--- config.mk ---
export PLATFORM = ihp-sg13g2
export DESIGN_NAME = gpio_apb_arb_flat
export DESIGN_NICKNAME = d
export VERILOG_FILES = /design/src/rtl/gpio_apb_arb_if.sv /design/src/rtl/gpio_apb_arb.sv /design/src/flat_wrapper.sv
export SDC_FILE = /design/constraint.sdc
export NUM_CORES = 1
export LEC_CHECK = 0
export BUFFER_PORTS_ARGS = -buffer_cell sg13g2_buf_1
export CAP_MARGIN = 30
export CELL_PAD_IN_SITES_DETAIL_PLACEMENT = 0
export CELL_PAD_IN_SITES_GLOBAL_PLACEMENT = 2
export CORE_MARGIN = 22
export CORE_UTILIZATION = 32
export CTS_CLUSTER_DIAMETER = 150
export CTS_CLUSTER_SIZE = 5
export DETAILED_ROUTE_END_ITERATION = 8
export PLACE_DENSITY_LB_ADDON = 0.1
export SYNTH_ARGS = -nofsm -noshare
export SYNTH_HDL_FRONTEND = slang
export SYNTH_SLANG_ARGS = --single-unit
--- constraint.sdc ---
create_clock -name pclk -period 1 [get_ports pclk]
set_input_delay 0.2 -clock pclk [delete_from_list [all_inputs] [get_ports pclk]]
set_output_delay 0.2 -clock pclk [all_outputs]
set_load 0.005 [all_outputs]
--- src/rtl/gpio_apb_arb_if.sv ---
// Purpose : bundles the two requester ports and the APB pins in front of gpio_lite.
// Ports   : reqN_* request/grant/done/rdata per requester (N=0,1); psel/penable/pwrite/
//           paddr/pwdata toward gpio_lite, prdata back. slave = arbiter side, master = users.
interface gpio_apb_arb_if #(
  parameter int ADDR_W = 6,
  parameter int DATA_W = 32
);
  logic              req0_req;
  logic              req0_we;
  logic [ADDR_W-1:0] req0_addr;
  logic [DATA_W-1:0] req0_wdata;
  logic              req0_lock;
  logic              req0_gnt;
  logic              req0_done;
  logic [DATA_W-1:0] req0_rdata;

  logic              req1_req;
  logic              req1_we;
  logic [ADDR_W-1:0] req1_addr;
  logic [DATA_W-1:0] req1_wdata;
  logic              req1_lock;
  logic              req1_gnt;
  logic              req1_done;
  logic [DATA_W-1:0] req1_rdata;

  logic              psel;
  logic              penable;
  logic              pwrite;
  logic [ADDR_W-1:0] paddr;
  logic [DATA_W-1:0] pwdata;
  logic [DATA_W-1:0] prdata;

  modport slave (
    input  req0_req, req0_we, req0_addr, req0_wdata, req0_lock,
    output req0_gnt, req0_done, req0_rdata,
    input  req1_req, req1_we, req1_addr, req1_wdata, req1_lock,
    output req1_gnt, req1_done, req1_rdata,
    output psel, penable, pwrite, paddr, pwdata,
    input  prdata
  );

  modport master (
    output req0_req, req0_we, req0_addr, req0_wdata, req0_lock,
    input  req0_gnt, req0_done, req0_rdata,
    output req1_req, req1_we, req1_addr, req1_wdata, req1_lock,
    input  req1_gnt, req1_done, req1_rdata,
    input  psel, penable, pwrite, paddr, pwdata,
    output prdata
  );
endinterface

--- src/rtl/gpio_apb_arb.sv ---
// Purpose : round-robin (with RMW lock) arbiter serialising two requesters onto one APB port.
// Latency : gnt combinational in cycle A; SETUP at A+1, ACCESS at A+2, done/rdata at A+3.
// Backpressure: a request waits (req held) until gnt; peak one transfer per 2 cycles.
// Ports   : pclk, p_reset (sync, active-high); bus = gpio_apb_arb_if.slave (requesters + APB).
module gpio_apb_arb #(
  parameter int ADDR_W = 6,
  parameter int DATA_W = 32
) (
  input  logic           pclk,
  input  logic           p_reset,
  gpio_apb_arb_if.slave  bus
);

  typedef enum logic [1:0] {IDLE, SETUP, ACCESS} state_t;

  state_t            state_q, state_d;
  logic              ptr_q, ptr_d;
  logic              lock_q, lock_d;
  logic              owner_q, owner_d;
  logic              psel_q, psel_d;
  logic              penable_q, penable_d;
  logic              pwrite_q, pwrite_d;
  logic [ADDR_W-1:0] paddr_q, paddr_d;
  logic [DATA_W-1:0] pwdata_q, pwdata_d;
  logic              done0_q, done0_d;
  logic              done1_q, done1_d;
  logic [DATA_W-1:0] rdata0_q, rdata0_d;
  logic [DATA_W-1:0] rdata1_q, rdata1_d;

  logic [1:0] req;
  logic       accept;
  logic       locked_win;
  logic       winner;

  assign req = {bus.req1_req, bus.req0_req};

  // Acceptance is possible in every state except SETUP, which lets ACCESS
  // overlap the next grant and gives back-to-back transfers with no gap.
  always_comb begin
    accept     = (state_q != SETUP) && (req != 2'b00);
    // A held lock only wins while its owner is still requesting; otherwise
    // the lock is ignored this cycle and cleared by the acceptance below.
    locked_win = lock_q && req[owner_q];
    if (locked_win)         winner = owner_q;
    else if (req == 2'b11)  winner = ptr_q;
    else                    winner = req[1];
  end

  assign bus.req0_gnt = accept && !winner;
  assign bus.req1_gnt = accept &&  winner;

  // State register
  always_ff @(posedge pclk) begin
    if (p_reset) state_q <= IDLE;
    else         state_q <= state_d;
  end

  // Next-state logic
  always_comb begin
    state_d = state_q;
    case (state_q)
      IDLE:    state_d = accept ? SETUP : IDLE;
      SETUP:   state_d = ACCESS;
      ACCESS:  state_d = accept ? SETUP : IDLE;
      default: state_d = IDLE;
    endcase
  end

  // Output / bookkeeping logic
  always_comb begin
    ptr_d     = ptr_q;
    lock_d    = lock_q;
    owner_d   = owner_q;
    pwrite_d  = pwrite_q;
    paddr_d   = paddr_q;
    pwdata_d  = pwdata_q;
    rdata0_d  = rdata0_q;
    rdata1_d  = rdata1_q;
    // APB strobes are registered from the next state so they line up with it.
    psel_d    = (state_d != IDLE);
    penable_d = (state_d == ACCESS);
    // Completion uses the owner/direction of the transfer ending now; any
    // acceptance in this same ACCESS cycle only updates the _d copies.
    done0_d   = (state_q == ACCESS) && !owner_q;
    done1_d   = (state_q == ACCESS) &&  owner_q;
    if ((state_q == ACCESS) && !pwrite_q) begin
      if (owner_q) rdata1_d = bus.prdata;
      else         rdata0_d = bus.prdata;
    end
    if (accept) begin
      if (!locked_win) ptr_d = ~winner;
      lock_d   = winner ? bus.req1_lock  : bus.req0_lock;
      owner_d  = winner;
      pwrite_d = winner ? bus.req1_we    : bus.req0_we;
      paddr_d  = winner ? bus.req1_addr  : bus.req0_addr;
      pwdata_d = winner ? bus.req1_wdata : bus.req0_wdata;
    end
  end

  always_ff @(posedge pclk) begin
    if (p_reset) begin
      ptr_q     <= 1'b0;
      lock_q    <= 1'b0;
      owner_q   <= 1'b0;
      psel_q    <= 1'b0;
      penable_q <= 1'b0;
      pwrite_q  <= 1'b0;
      paddr_q   <= '0;
      pwdata_q  <= '0;
      done0_q   <= 1'b0;
      done1_q   <= 1'b0;
      rdata0_q  <= '0;
      rdata1_q  <= '0;
    end else begin
      ptr_q     <= ptr_d;
      lock_q    <= lock_d;
      owner_q   <= owner_d;
      psel_q    <= psel_d;
      penable_q <= penable_d;
      pwrite_q  <= pwrite_d;
      paddr_q   <= paddr_d;
      pwdata_q  <= pwdata_d;
      done0_q   <= done0_d;
      done1_q   <= done1_d;
      rdata0_q  <= rdata0_d;
      rdata1_q  <= rdata1_d;
    end
  end

  assign bus.psel       = psel_q;
  assign bus.penable    = penable_q;
  assign bus.pwrite     = pwrite_q;
  assign bus.paddr      = paddr_q;
  assign bus.pwdata     = pwdata_q;
  assign bus.req0_done  = done0_q;
  assign bus.req1_done  = done1_q;
  assign bus.req0_rdata = rdata0_q;
  assign bus.req1_rdata = rdata1_q;

endmodule

--- src/flat_wrapper.sv ---
// flat-port wrapper written by rule: the top's interface ports become plain ports
module gpio_apb_arb_flat 
#(
  parameter int ADDR_W = 6,
  parameter int DATA_W = 32
)
  (pclk, p_reset, bus_req0_req, bus_req0_we, bus_req0_addr, bus_req0_wdata, bus_req0_lock, bus_req0_gnt, bus_req0_done, bus_req0_rdata, bus_req1_req, bus_req1_we, bus_req1_addr, bus_req1_wdata, bus_req1_lock, bus_req1_gnt, bus_req1_done, bus_req1_rdata, bus_psel, bus_penable, bus_pwrite, bus_paddr, bus_pwdata, bus_prdata);
  gpio_apb_arb_if #(.ADDR_W(ADDR_W), .DATA_W(DATA_W)) bus_i ();
  input  logic pclk;
  input  logic p_reset;
  input wire logic [$bits(bus_i.req0_req)-1:0] bus_req0_req;
  input wire logic [$bits(bus_i.req0_we)-1:0] bus_req0_we;
  input wire logic [$bits(bus_i.req0_addr)-1:0] bus_req0_addr;
  input wire logic [$bits(bus_i.req0_wdata)-1:0] bus_req0_wdata;
  input wire logic [$bits(bus_i.req0_lock)-1:0] bus_req0_lock;
  output wire logic [$bits(bus_i.req0_gnt)-1:0] bus_req0_gnt;
  output wire logic [$bits(bus_i.req0_done)-1:0] bus_req0_done;
  output wire logic [$bits(bus_i.req0_rdata)-1:0] bus_req0_rdata;
  input wire logic [$bits(bus_i.req1_req)-1:0] bus_req1_req;
  input wire logic [$bits(bus_i.req1_we)-1:0] bus_req1_we;
  input wire logic [$bits(bus_i.req1_addr)-1:0] bus_req1_addr;
  input wire logic [$bits(bus_i.req1_wdata)-1:0] bus_req1_wdata;
  input wire logic [$bits(bus_i.req1_lock)-1:0] bus_req1_lock;
  output wire logic [$bits(bus_i.req1_gnt)-1:0] bus_req1_gnt;
  output wire logic [$bits(bus_i.req1_done)-1:0] bus_req1_done;
  output wire logic [$bits(bus_i.req1_rdata)-1:0] bus_req1_rdata;
  output wire logic [$bits(bus_i.psel)-1:0] bus_psel;
  output wire logic [$bits(bus_i.penable)-1:0] bus_penable;
  output wire logic [$bits(bus_i.pwrite)-1:0] bus_pwrite;
  output wire logic [$bits(bus_i.paddr)-1:0] bus_paddr;
  output wire logic [$bits(bus_i.pwdata)-1:0] bus_pwdata;
  input wire logic [$bits(bus_i.prdata)-1:0] bus_prdata;
  assign bus_i.req0_req = bus_req0_req;
  assign bus_i.req0_we = bus_req0_we;
  assign bus_i.req0_addr = bus_req0_addr;
  assign bus_i.req0_wdata = bus_req0_wdata;
  assign bus_i.req0_lock = bus_req0_lock;
  assign bus_req0_gnt = bus_i.req0_gnt;
  assign bus_req0_done = bus_i.req0_done;
  assign bus_req0_rdata = bus_i.req0_rdata;
  assign bus_i.req1_req = bus_req1_req;
  assign bus_i.req1_we = bus_req1_we;
  assign bus_i.req1_addr = bus_req1_addr;
  assign bus_i.req1_wdata = bus_req1_wdata;
  assign bus_i.req1_lock = bus_req1_lock;
  assign bus_req1_gnt = bus_i.req1_gnt;
  assign bus_req1_done = bus_i.req1_done;
  assign bus_req1_rdata = bus_i.req1_rdata;
  assign bus_psel = bus_i.psel;
  assign bus_penable = bus_i.penable;
  assign bus_pwrite = bus_i.pwrite;
  assign bus_paddr = bus_i.paddr;
  assign bus_pwdata = bus_i.pwdata;
  assign bus_i.prdata = bus_prdata;
  gpio_apb_arb #(.ADDR_W(ADDR_W), .DATA_W(DATA_W)) u_core (.pclk(pclk), .p_reset(p_reset), .bus(bus_i));
endmodule
==> Word level (Yosys, flattened, before mapping) <==
Index checks and enable logic that the tools add are counted.
{ "word_totals": {"regBits": 112, "inputBits": 116, "out_inout_bits": 109, "elab_cells": 49} }
{ "classes": {"n_lt_le_gt_ge": 1, "eq_ne": 5, "muxes": 10, "bitwise_logic": 3, "n_reduce_logical": 17} }
{ "ops": {"columns": ["op", "count"], "rows": [
  ["$mux W32", 1],
  ["$logic_and A1 B1 Y1", 7],
  ["$mux W1", 7],
  ["$eq A2 B2 Y1 const B", 3],
  ["$mux W6", 1],
  ["$reduce_and A2 Y1", 3],
  ["$pmux W2 S2", 1],
  ["$reduce_bool A2 Y1", 2],
  ["$logic_not A1 Y1", 3],
  ["$not A1 Y1", 3],
  ["$eq A2 B1 Y1 const B", 1],
  ["$logic_not A2 Y1", 1],
  ["$lt A1 B2 Y1 const B", 1],
  ["$ne A2 B1 Y1 const B", 1],
  ["$reduce_or A2 Y1", 1]
]} }

==> Longest topological paths before layout <==
Gate-level depths: netlist of run 1.
{ "logic_depth": {"ltp_word": 6, "ltp_mapped": 7, "mapped_depth_nobuf": 5} }

==> Least setup slack after synthesis of run 1 <==
No wires, ideal clock.
{ "synth_timing": {"path_kind": "register -> register", "from": "register u_core.lock_q", "to": "register u_core.pwdata_q[22] (netlist: u_core.bus.pwdata[22])", "setup_ns": 0.138, "arrival_time_ns": 0.792, "required_time_ns": 0.862, "path_slack_ns": 0.070, "stages_incl_launch_ff": 7, "n_path_buf": 1, "period_less_slack_ns": 0.930, "cell_sequence": "dfrbpq_1 -> mux2_2 -> nor2_1 -> nand2b_2 -> inv_2 -> buf_8 -> a221oi_1"} }
{ "synth_between": {"elab_chain_cells": 3} }
{ "synth_rtl": {"columns": ["element", "line_no", "rtl"], "rows": [
  ["from (decl)", "gpio_apb_arb.sv:18", "logic lock_q, lock_d;"],
  ["from (signal assigned)", "gpio_apb_arb.sv:116", "lock_q <= lock_d;"],
  ["$logic_and A1 B1 Y1", "gpio_apb_arb.sv:43", "locked_win = lock_q && req[owner_q];"],
  ["$mux W1", "gpio_apb_arb.sv:44", "if (locked_win) winner = owner_q;"],
  ["$mux W32", "gpio_apb_arb.sv:96", "pwdata_d = winner ? bus.req1_wdata : bus.req0_wdata;"],
  ["to (signal assigned)", "gpio_apb_arb.sv:122", "pwdata_q <= pwdata_d;"],
  ["to (decl)", "gpio_apb_arb.sv:24", "logic [DATA_W-1:0] pwdata_q, pwdata_d;"]
]} }
No other way between the ends.
A chain may end at the register's enable or synchronous reset.

==> Worst setup path in the final report of run 1 <==
{ "layout_timing": {"from": "register u_core.lock_q", "to": "output bus_req1_gnt"} }
{ "layout_between": {"elab_chain_cells": 3} }
{ "layout_rtl": {"columns": ["element", "line_no", "rtl"], "rows": [
  ["$logic_and A1 B1 Y1", "gpio_apb_arb.sv:43", null],
  ["$mux W1", "gpio_apb_arb.sv:44", null],
  ["$logic_and A1 B1 Y1", "gpio_apb_arb.sv:50", "assign bus.req1_gnt = accept && winner;"],
  ["to (decl)", "flat_wrapper.sv:24", "output wire logic [$bits(bus_i.req1_gnt)-1:0] bus_req1_gnt;"]
]} }
No other way between the ends.

==> results of run 1 <==
## how the worst max path moves through the flow
stage / from / endpoint / cells after the start
after floorplan: u_core.lock_q$_SDFFE_PP0P_ / u_core.bus.pwdata[22]$_SDFFE_PP0P_ / 6
after global placement: u_core.lock_q$_SDFFE_PP0P_ / u_core.bus.pwdata[15]$_SDFFE_PP0P_ / 7
after detailed placement: u_core.state_q[0]$_SDFF_PP0_ / u_core.bus.req0_rdata[25]$_SDFFE_PP0P_ / 6
after CTS: u_core.lock_q$_SDFFE_PP0P_ / bus_req1_gnt / 6
after global routing: u_core.lock_q$_SDFFE_PP0P_ / bus_req1_gnt / 6
final: u_core.lock_q$_SDFFE_PP0P_ / bus_req1_gnt / 6
## cell families after synthesis
family / after synthesis / share of synthesized area, %
compound gates: 150 / 19.6
simple gates: 150 / 14.1
flops: 111 / 55.9
buf+inv: 124 / 9.91
mux: 2 / 0.392
other cells: 1 / 0.0746
## cell type report
cell class	count	area [um2]	share of cell area [%]
clock buffers	17	749	5.25
clock inverters	1	5.44	0.0382
inverters	84	461	3.23
multi-input cells	302	3370	23.6
flip-flops and latches	111	5450	38.2
tie cells	111	806	5.65
repair buffers	326	3420	24.0
## per-layer routing
metal	up-vias	track usage, %
Metal1	2582	-
Metal2	2026	17.0
Metal3	31	12.3
Metal4	0	0
Metal5	-	0
## sequential cells by signal, indices dropped and copies added, names as in the netlist
signal                 count
u_core.bus.paddr           6
u_core.bus.penable         1
u_core.bus.psel            1
u_core.bus.pwdata         32
u_core.bus.pwrite          1
u_core.bus.req0_done       1
u_core.bus.req0_rdata     32
u_core.bus.req1_done       1
u_core.bus.req1_rdata     32
u_core.lock_q              1
u_core.owner_q             1
u_core.ptr_q               1
u_core.state_q             1
## worst reg2reg max path, stage delays in order (launching register included)
cell and delay, ps:
dfrbpq_2 190, mux2_2 190, nor2_2 60, nand2b_2 90, inv_2 40, buf_8 80, buf_1 100, buf_16 90
buf_16 70, a221oi_1 130
## cells in the final DEF, fill, tap and decap left out
| cell | count |
|---|---|
| nand2_2 | 66 |
| buf_2 | 14 |
| or2_1 | 2 |
| inv_1 | 83 |
| mux2_2 | 1 |
| buf_16 | 26 |
| or3_1 | 2 |
| nor2_1 | 2 |
| and2_1 | 1 |
| nor2_2 | 2 |
| nand2_1 | 64 |
| nand2b_2 | 3 |
| dfrbpq_1 | 106 |
| buf_4 | 11 |
| dfrbpq_2 | 5 |
| nor3_1 | 3 |
| mux2_1 | 1 |
| inv_2 | 2 |
| nor2b_1 | 3 |
| o21ai_1 | 42 |
| buf_8 | 36 |
| nor3_2 | 2 |
| a221oi_1 | 40 |
| tiehi | 111 |
| buf_1 | 256 |
| a21oi_1 | 3 |
| a21oi_2 | 65 |
## timing repair
item                       CTS  global route
resized for setup           40            33
setup buffers               17             8
pin swaps                    9            12
setup endpoints to repair   81           106
## stage by stage
step | hold slack (ps) | std cells | setup WS [ps]
finish | 67.2 | 952 | -202
global route | 41.6 | 952 | -267
CTS | 43.3 | 944 | -213
detailed placement | 293 | 909 | -61.8
global placement | 279 | 909 | -33.9
floorplan | 267 | 648 | 69.8
## power by group through the flow
stage,Sequential (mW),Clock (mW),Combinational [mW]
global placement,6.42,0,0.918
global route,6.39,3.93,1.21
finish,6.38,3.65,1.09
floorplan,6.41,0,0.434
detailed placement,6.43,0,0.926
CTS,6.37,3.76,1.06
==> results.cfg, run 1 <==
[place]
io_buffers = 224
post_dp_cell_area_um2 = 12700
globalplace.congestion = 0.608
place_hpwl_um = 21000

[power_and_ir_drop]
swShare_pct = 17.0
comb_power_share_pct = 9.8
p_leak_nw = 1040
cell_internal_pwr_mw = 9.23
peakVddDrop_uv = 12200
finalPower_mw = 11.1
power_frac_clock_pct = 32.8
switching_power_mw = 1.89
seqPwrFrac_pct = 57.3
p_per_area_nw_per_um2 = 780

[timing]
fmax_mhz = 832
fin_crit_ps = 1200
finalSetupViolCount = 42
hold_violations = 0
slew_headroom_pct = 89.9
fin_crit_sh_pct = 120
rsz0062_at_grt = yes
slew_viol_final = 0
worst_slew_pin_slew_ps = 252
drv_fanout = 1
clock-skew-final_ps = 3.47
tns_ps = -5530
worst_slack_ps = -202

[grt]
grt_pass1_vias = 5225
grt_pass1_wl_um = 38000
grt_overflow = 0
antenna_found_initial = 0
grt_use_total_pct = 7.19
grt_max_degree = 17

[clock_tree]
clk_pin_slew_ps = 30
cts_hold_buffers = 0
cts_tree = done
clk_latency_ps = 300
cts_buffers = 17
cts.sinks = 111
root_buffer = buf_8
htree_levels = 4
clk_path_buf_depth = 2

[min_path]
hold_class = in -> reg
hold_end = u_core.bus.pwdata[20]$_SDFFE_PP0P_
holdPathStages = 3
hp-start = bus_req0_wdata[20]

[finish]
area_delta_synth_final_pct = 46.7
fill_cells = 1792
fin_util_pct = 48.3
drive_gt1_share_pct = 24.5
nNetsFinal = 1069
antennaDiodeCount = 0
fin_area_um2 = 14300

[yosys]
syn_area_per_cell_um2 = 18.1
synth_top_area_share_pct = 55.9
yosys_warnings = 1
netlist_area_um2 = 9720
synth_common_cells = 111 x dfrbpq_1, 83 x inv_1, 70 x nand2_1
synth-seq-cells = 111
ys_seq_area_share_pct = 55.9
ys_types = 26
synthMostInstantiatedCell = dfrbpq_1
synth_ff_type = dfrbpq_1
syn_inst = 538
yosys-top-cells-area = dfrbpq_1 56%, a21oi_2 9.1%, nand2_2 6.7%
yosysTopAreaCell = dfrbpq_1

[die]
rows = 45
tap_cells = 0
die_x_um = 218
die-area_um2 = 47700
core_um2 = 29600
start_util_pct = 32.9
fp.dieH_um = 218
io_pins = 225

[drt]
firstDrtPassIters = 4
drc_errors = 0
wl_metal2_um = 13200
metal4RoutedLength_um = 125
dr_wl_metal3_um = 12300
drt_wl_total_um = 25600
top_layer_used = Metal4
post_drt_wl_per_cell_um = 26.9
ant_nets = 0
routed-via-count = 4639
drt_iter0_drc = 168
viasPerCell = 4.87

[run_status]
violations = fanout limit, setup timing
status = finished with violations

[critical_path]
required_ps = 800
crit_family = flip-flops
crit_fanout = 2
crit_top_cell = buf_8
r2r-start = u_core.lock_q$_SDFFE_PP0P_
critPathMaxStageDelay_ps = 190
critical_path.cell_chain = mux2_2, nor2_2, nand2b_2, inv_2, buf_8, buf_8
r2r_cells = 9
end_kind = output pin
worst_ep_arrival_time_ps = 1000
cp_slowest_cell = dfrbpq_2
reg2reg_slack_ps = -180
path_class = reg -> out
cp-start-kind = flop
worstReg2RegEnd = u_core.bus.pwdata[12]$_SDFFE_PP0P_
path_buf_inv = 3

[run]
cap_violations = 0
Power figures use the tool's default switching activity.
==> run 2: changes to the inputs <==
- CELL_PAD_IN_SITES_DETAIL_PLACEMENT: 0 -> unset
- CELL_PAD_IN_SITES_GLOBAL_PLACEMENT: 2 -> unset
- CORE_UTILIZATION: 32 -> 50
- PLACE_DENSITY: unset -> 0.82
- PLACE_DENSITY_LB_ADDON: 0.1 -> unset
==> run 2 against run 1 <==
The flow still finishes with violations (fanout limit, setup timing). Via count about the same. Hold slack improved by 6.2 ps. Flip-flop and latch count unchanged. Combinational power about the same. Final area decreased by 2.2%. Register-to-register slack about the same. Non-clock buffer count decreased by 6. Largest cell class unchanged.
==> results.cfg, run 2 (synthesis results as in run 1) <==
[critical_path]
reg2reg_slack_ps = -180
path_class = reg -> out
cp_slowest_cell = dfrbpq_2
critPathMaxStageDelay_ps = 190
r2r_cells = 9
required_ps = 800
worstReg2RegEnd = u_core.bus.pwdata[3]$_SDFFE_PP0P_
r2r-start = u_core.lock_q$_SDFFE_PP0P_
critPathLaunch = u_core.lock_q$_SDFFE_PP0P_
cp-start-kind = flop
end_kind = output pin
worst_ep_arrival_time_ps = 1000
critical_path.cell_chain = mux2_2, nor2_2, nand2b_2, inv_4, buf_8, buf_8
critPathCapture = bus_req1_gnt
crit_top_cell = buf_8
crit_fanout = 3

[drt]
drc_errors = 0
drt_iter0_drc = 165
firstDrtPassIters = 4
post_drt_wl_per_cell_um = 24.5
drt_wl_total_um = 23200
routed-via-count = 4641
ant_nets = 0
viasPerCell = 4.91

[finish]
area_delta_synth_final_pct = 43.5
final_common_cell = buf_1
final_cell_mix = 252 x buf_1, 111 x tiehi, 107 x dfrbpq_1, 84 x inv_1, 70 x nand2_1
fin_area_um2 = 14000
drive_gt1_share_pct = 23.4
nNetsFinal = 1063
fin_util_pct = 73.7
antennaDiodeCount = 0

[timing]
clock-skew-final_ps = 4.30
rsz0062_at_grt = yes
worst_slew_pin_slew_ps = 239
worst_slack_ps = -204
finalSetupViolCount = 42
drv_fanout = 1
fmax_mhz = 831
slew_headroom_pct = 90.5
hold_violations = 0
slew_viol_final = 0
fin_crit_sh_pct = 120
fin_crit_ps = 1200

[die]
start_util_pct = 51.3
rows = 36
fp.dieH_um = 183
tap_cells = 0
die-area_um2 = 33700
die_x_um = 183
io_pins = 225
core_um2 = 18900

[clock_tree]
clk_path_buf_depth = 2
cts_buffers = 17
htree_levels = 4
clk_pin_slew_ps = 30
cts_hold_buffers = 0
clk_latency_ps = 290
root_buffer = buf_8
cts.sinks = 111
cts_tree = done

[grt]
grt_overflow = 0
grt_pass1_vias = 5044
grt_max_degree = 17
antenna_found_initial = 0
grt_use_total_pct = 9.16
grt_pass1_wl_um = 34800

[place]
place_hpwl_um = 19400
dp_slack_ps = -73.5
post_dp_cell_area_um2 = 12700
io_buffers = 224
globalplace.congestion = 0.617

[run_status]
status = finished with violations
violations = fanout limit, setup timing

[run]
cap_violations = 0

[power_and_ir_drop]
finalPower_mw = 11.1
p_per_area_nw_per_um2 = 792
peakVddDrop_uv = 21500
p_leak_nw = 415

[min_path]
hold_class = in -> reg
==> run 2: worst min-delay path by stage <==
stage               depth (start not counted)                                    end  slack, ps                                  start
floorplan                                   1           u_core.state_q[0]$_SDFF_PP0_        270           u_core.state_q[0]$_SDFF_PP0_
global placement                            2  u_core.bus.req1_rdata[0]$_SDFFE_PP0P_        280  u_core.bus.req1_rdata[0]$_SDFFE_PP0P_
detailed placement                          2  u_core.bus.req1_rdata[1]$_SDFFE_PP0P_        290  u_core.bus.req1_rdata[1]$_SDFFE_PP0P_
CTS                                         3     u_core.bus.pwdata[23]$_SDFFE_PP0P_         60                     bus_req0_wdata[23]
global route                                3      u_core.bus.pwdata[8]$_SDFFE_PP0P_         70                      bus_req0_wdata[8]
finish                                      3      u_core.bus.pwdata[8]$_SDFFE_PP0P_         70                      bus_req0_wdata[8]
==> run 2: cell type report <==
cell class                      count  area [um2]
Clock buffer                       17         749
Clock inverter                      1        5.44
Fill cell                         844        4990
Inverter                           84         463
Multi-Input combinational cell    302        3330
Sequential cell                   111        5450
Tie cell                          111         806
Timing Repair Buffer              320        3150
==> run 2: metrics by stage <==
step	hold slack, ps	TNS (ps)	cells
floorplan	267	0	648
global placement	284	-55.9	910
detailed placement	291	-711	910
CTS	57.0	-2660	942
global route	66.2	-7550	946
finish	73.5	-4460	946
==> run 2: repair_timing <==
action | 4_1_cts | 5_1_grt
pin swaps | 5 | 7
cloned | 0 | 0
resized for setup | 25 | 29
endpoints found under the setup margin | 30 | 104
setup buffers | 14 | 4
==> run 2: power breakdown <==
group	internal [mW]	switching, mW
sequential	6.29	0.0845
clock	2.40	1.22
combinational	0.530	0.536
total	9.22	1.84
==> run 2: per-layer routing <==
| metal | part of all wire (%) | up-vias | track usage, % | wire length, um |
|---|---|---|---|---|
| Metal5 | 0 | - | 0 | 0 |
| Metal4 | 1.9 | 0 | 0 | 436 |
| Metal3 | 46 | 62 | 15.0 | 10700 |
| Metal2 | 52 | 2015 | 22.4 | 12000 |
| Metal1 | - | 2564 | - | - |
==> run 2: critical path: cells and delay by family, from the launching register on <==
family	cells	cell delay [ps]
buffers and inverters	3	170
DFF	1	190
muxes	1	180
and+or+nand+nor	2	160
==> run 3: changes to the inputs <==
- MAX_ROUTING_LAYER: unset -> Metal4
- TNS_END_PERCENT: unset -> 50
==> run 3 against run 2 <==
The flow still finishes with violations (fanout limit, setup timing). Worst setup slack better by 16 ps. Die area stayed put. Fmax rose by 1.4%. Count of clock-buffer cells in the layout did not move. Global-route usage is 3.5 points higher. Register-to-register slack hardly changed. Via count is 0.99% lower. Flip-flop and latch count did not move. Sequential power about the same. Utilization shrank 0.57 points. Critical path depth stayed put. Highest routed layer unchanged.
==> results.cfg, run 3 (synthesis results as in run 1) <==
[run_status]
status = finished with violations
violations = fanout limit, setup timing

[timing]
finalSetupViolCount = 41
slew_headroom_pct = 90.4
hold_violations = 0
drv_fanout = 1
clock-skew-final_ps = 10.5
fin_crit_ps = 1190
fmax_mhz = 842
worst_slew_pin_slew_ps = 242
rsz0062_at_grt = yes
fin_crit_sh_pct = 119
timing.hold.ws_ps = 71.5
tns_ps = -3720
worst_slack_ps = -188
slew_viol_final = 0

[clock_tree]
clk_latency_ps = 300
root_buffer = buf_8
cts.sinks = 111
clk_path_buf_depth = 2
cts_hold_buffers = 0
clk_pin_slew_ps = 30
cts_tree = done
htree_levels = 4
cts_buffers = 17

[critical_path]
path_class = reg -> out
worst_ep_arrival_time_ps = 990
end_kind = output pin
cp-start-kind = flop
critical_path.cell_chain = mux2_2, nor2_2, nand2b_2, inv_4, buf_8, buf_8
crit_fanout = 3
crit_top_cell = buf_8
cp_slowest_cell = dfrbpq_2
critPathMaxStageDelay_ps = 190
required_ps = 800
path_buf_inv = 3
crit_family = flip-flops

[finish]
fin_area_um2 = 13800
drive_gt1_share_pct = 22.6
antennaDiodeCount = 0
final_cell_mix = 258 x buf_1, 111 x tiehi, 108 x dfrbpq_1, 84 x inv_1, 70 x nand2_1
stdcell_count = 947
fin_util_pct = 73.1
final_common_cell = buf_1
nNetsFinal = 1064
fill_cells = 847
area_delta_synth_final_pct = 42.4

[die]
core_um2 = 18900
io_pins = 225
die-area_um2 = 33700
die_x_um = 183
rows = 36
start_util_pct = 51.3
tap_cells = 0
fp.dieH_um = 183

[drt]
wl_metal2_um = 11900
routed-via-count = 4595
firstDrtPassIters = 5
metal4RoutedLength_um = 420
drc_errors = 0
viasPerCell = 4.85
ant_nets = 0
drt_iter0_drc = 184
post_drt_wl_per_cell_um = 24.3
dr_wl_metal3_um = 10700
drt_wl_total_um = 23000

[grt]
grt_use_total_pct = 12.7
grt_overflow = 0
grt_max_degree = 17
grt_pass1_wl_um = 34800
grt_pass1_vias = 5059
antenna_found_initial = 0

[power_and_ir_drop]
p_per_area_nw_per_um2 = 797
p_leak_nw = 419
peakVddDrop_uv = 21600
finalPower_mw = 11.0

[place]
dp_cells = 910
place_hpwl_um = 19400
io_buffers = 224
dp_slack_ps = -73.5
globalplace.congestion = 0.776
post_dp_cell_area_um2 = 12700

[min_path]
hold_class = in -> reg

[run]
cap_violations = 0
==> run 3: metal layers <==
metal   share of wire (%)  vias to the layer above  track usage (%)
Metal1                  -                     2562                -
Metal2                 52                     1979             22.4
Metal3                 46                       54             15.0
Metal4                1.8                        0                0
Metal5                  0                        -                -
==> run 3: layout make-up <==
cell class	instances	area (um2)	area share, %
Clock inverter	1	5.44	0.0393
Clock buffer	17	749	5.41
Tie cell	111	806	5.82
Inverter	84	463	3.34
Sequential cell	111	5440	39.3
Timing Repair Buffer	321	3050	22.0
Multi-Input combinational cell	302	3330	24.1
==> run 3: tightest hold or removal path, delay by kind of cell <==
family / cells / cell delay [ps]
buffers and inverters: 2 / 80
AOI/OAI and AO/OA: 1 / 60
==> run 3: worst paths after layout <==
kind	startpoint	endpoint	slack, ps	cells after the start
worst max-delay path	u_core.lock_q$_SDFFE_PP0P_	bus_req1_gnt	-190	6
worst max register to register	u_core.lock_q$_SDFFE_PP0P_	u_core.bus.pwdata[3]$_SDFFE_PP0P_	-180	9
worst min-delay path	bus_req1_wdata[23]	u_core.bus.pwdata[23]$_SDFFE_PP0P_	70	3
worst min register to register	u_core.bus.req1_rdata[1]$_SDFFE_PP0P_	u_core.bus.req1_rdata[1]$_SDFFE_PP0P_	300	2
==> run 3: what timing repair did <==
item / CTS / global route
setup endpoints to repair: 30 / 82
pin swaps: 5 / 5
resized for setup: 19 / 24
setup buffers: 11 / 8
==> run 3: where the power goes <==
part | internal, mW | switching [mW]
combinational | 0.506 | 0.532
sequential | 6.29 | 0.0831
clock | 2.40 | 1.22
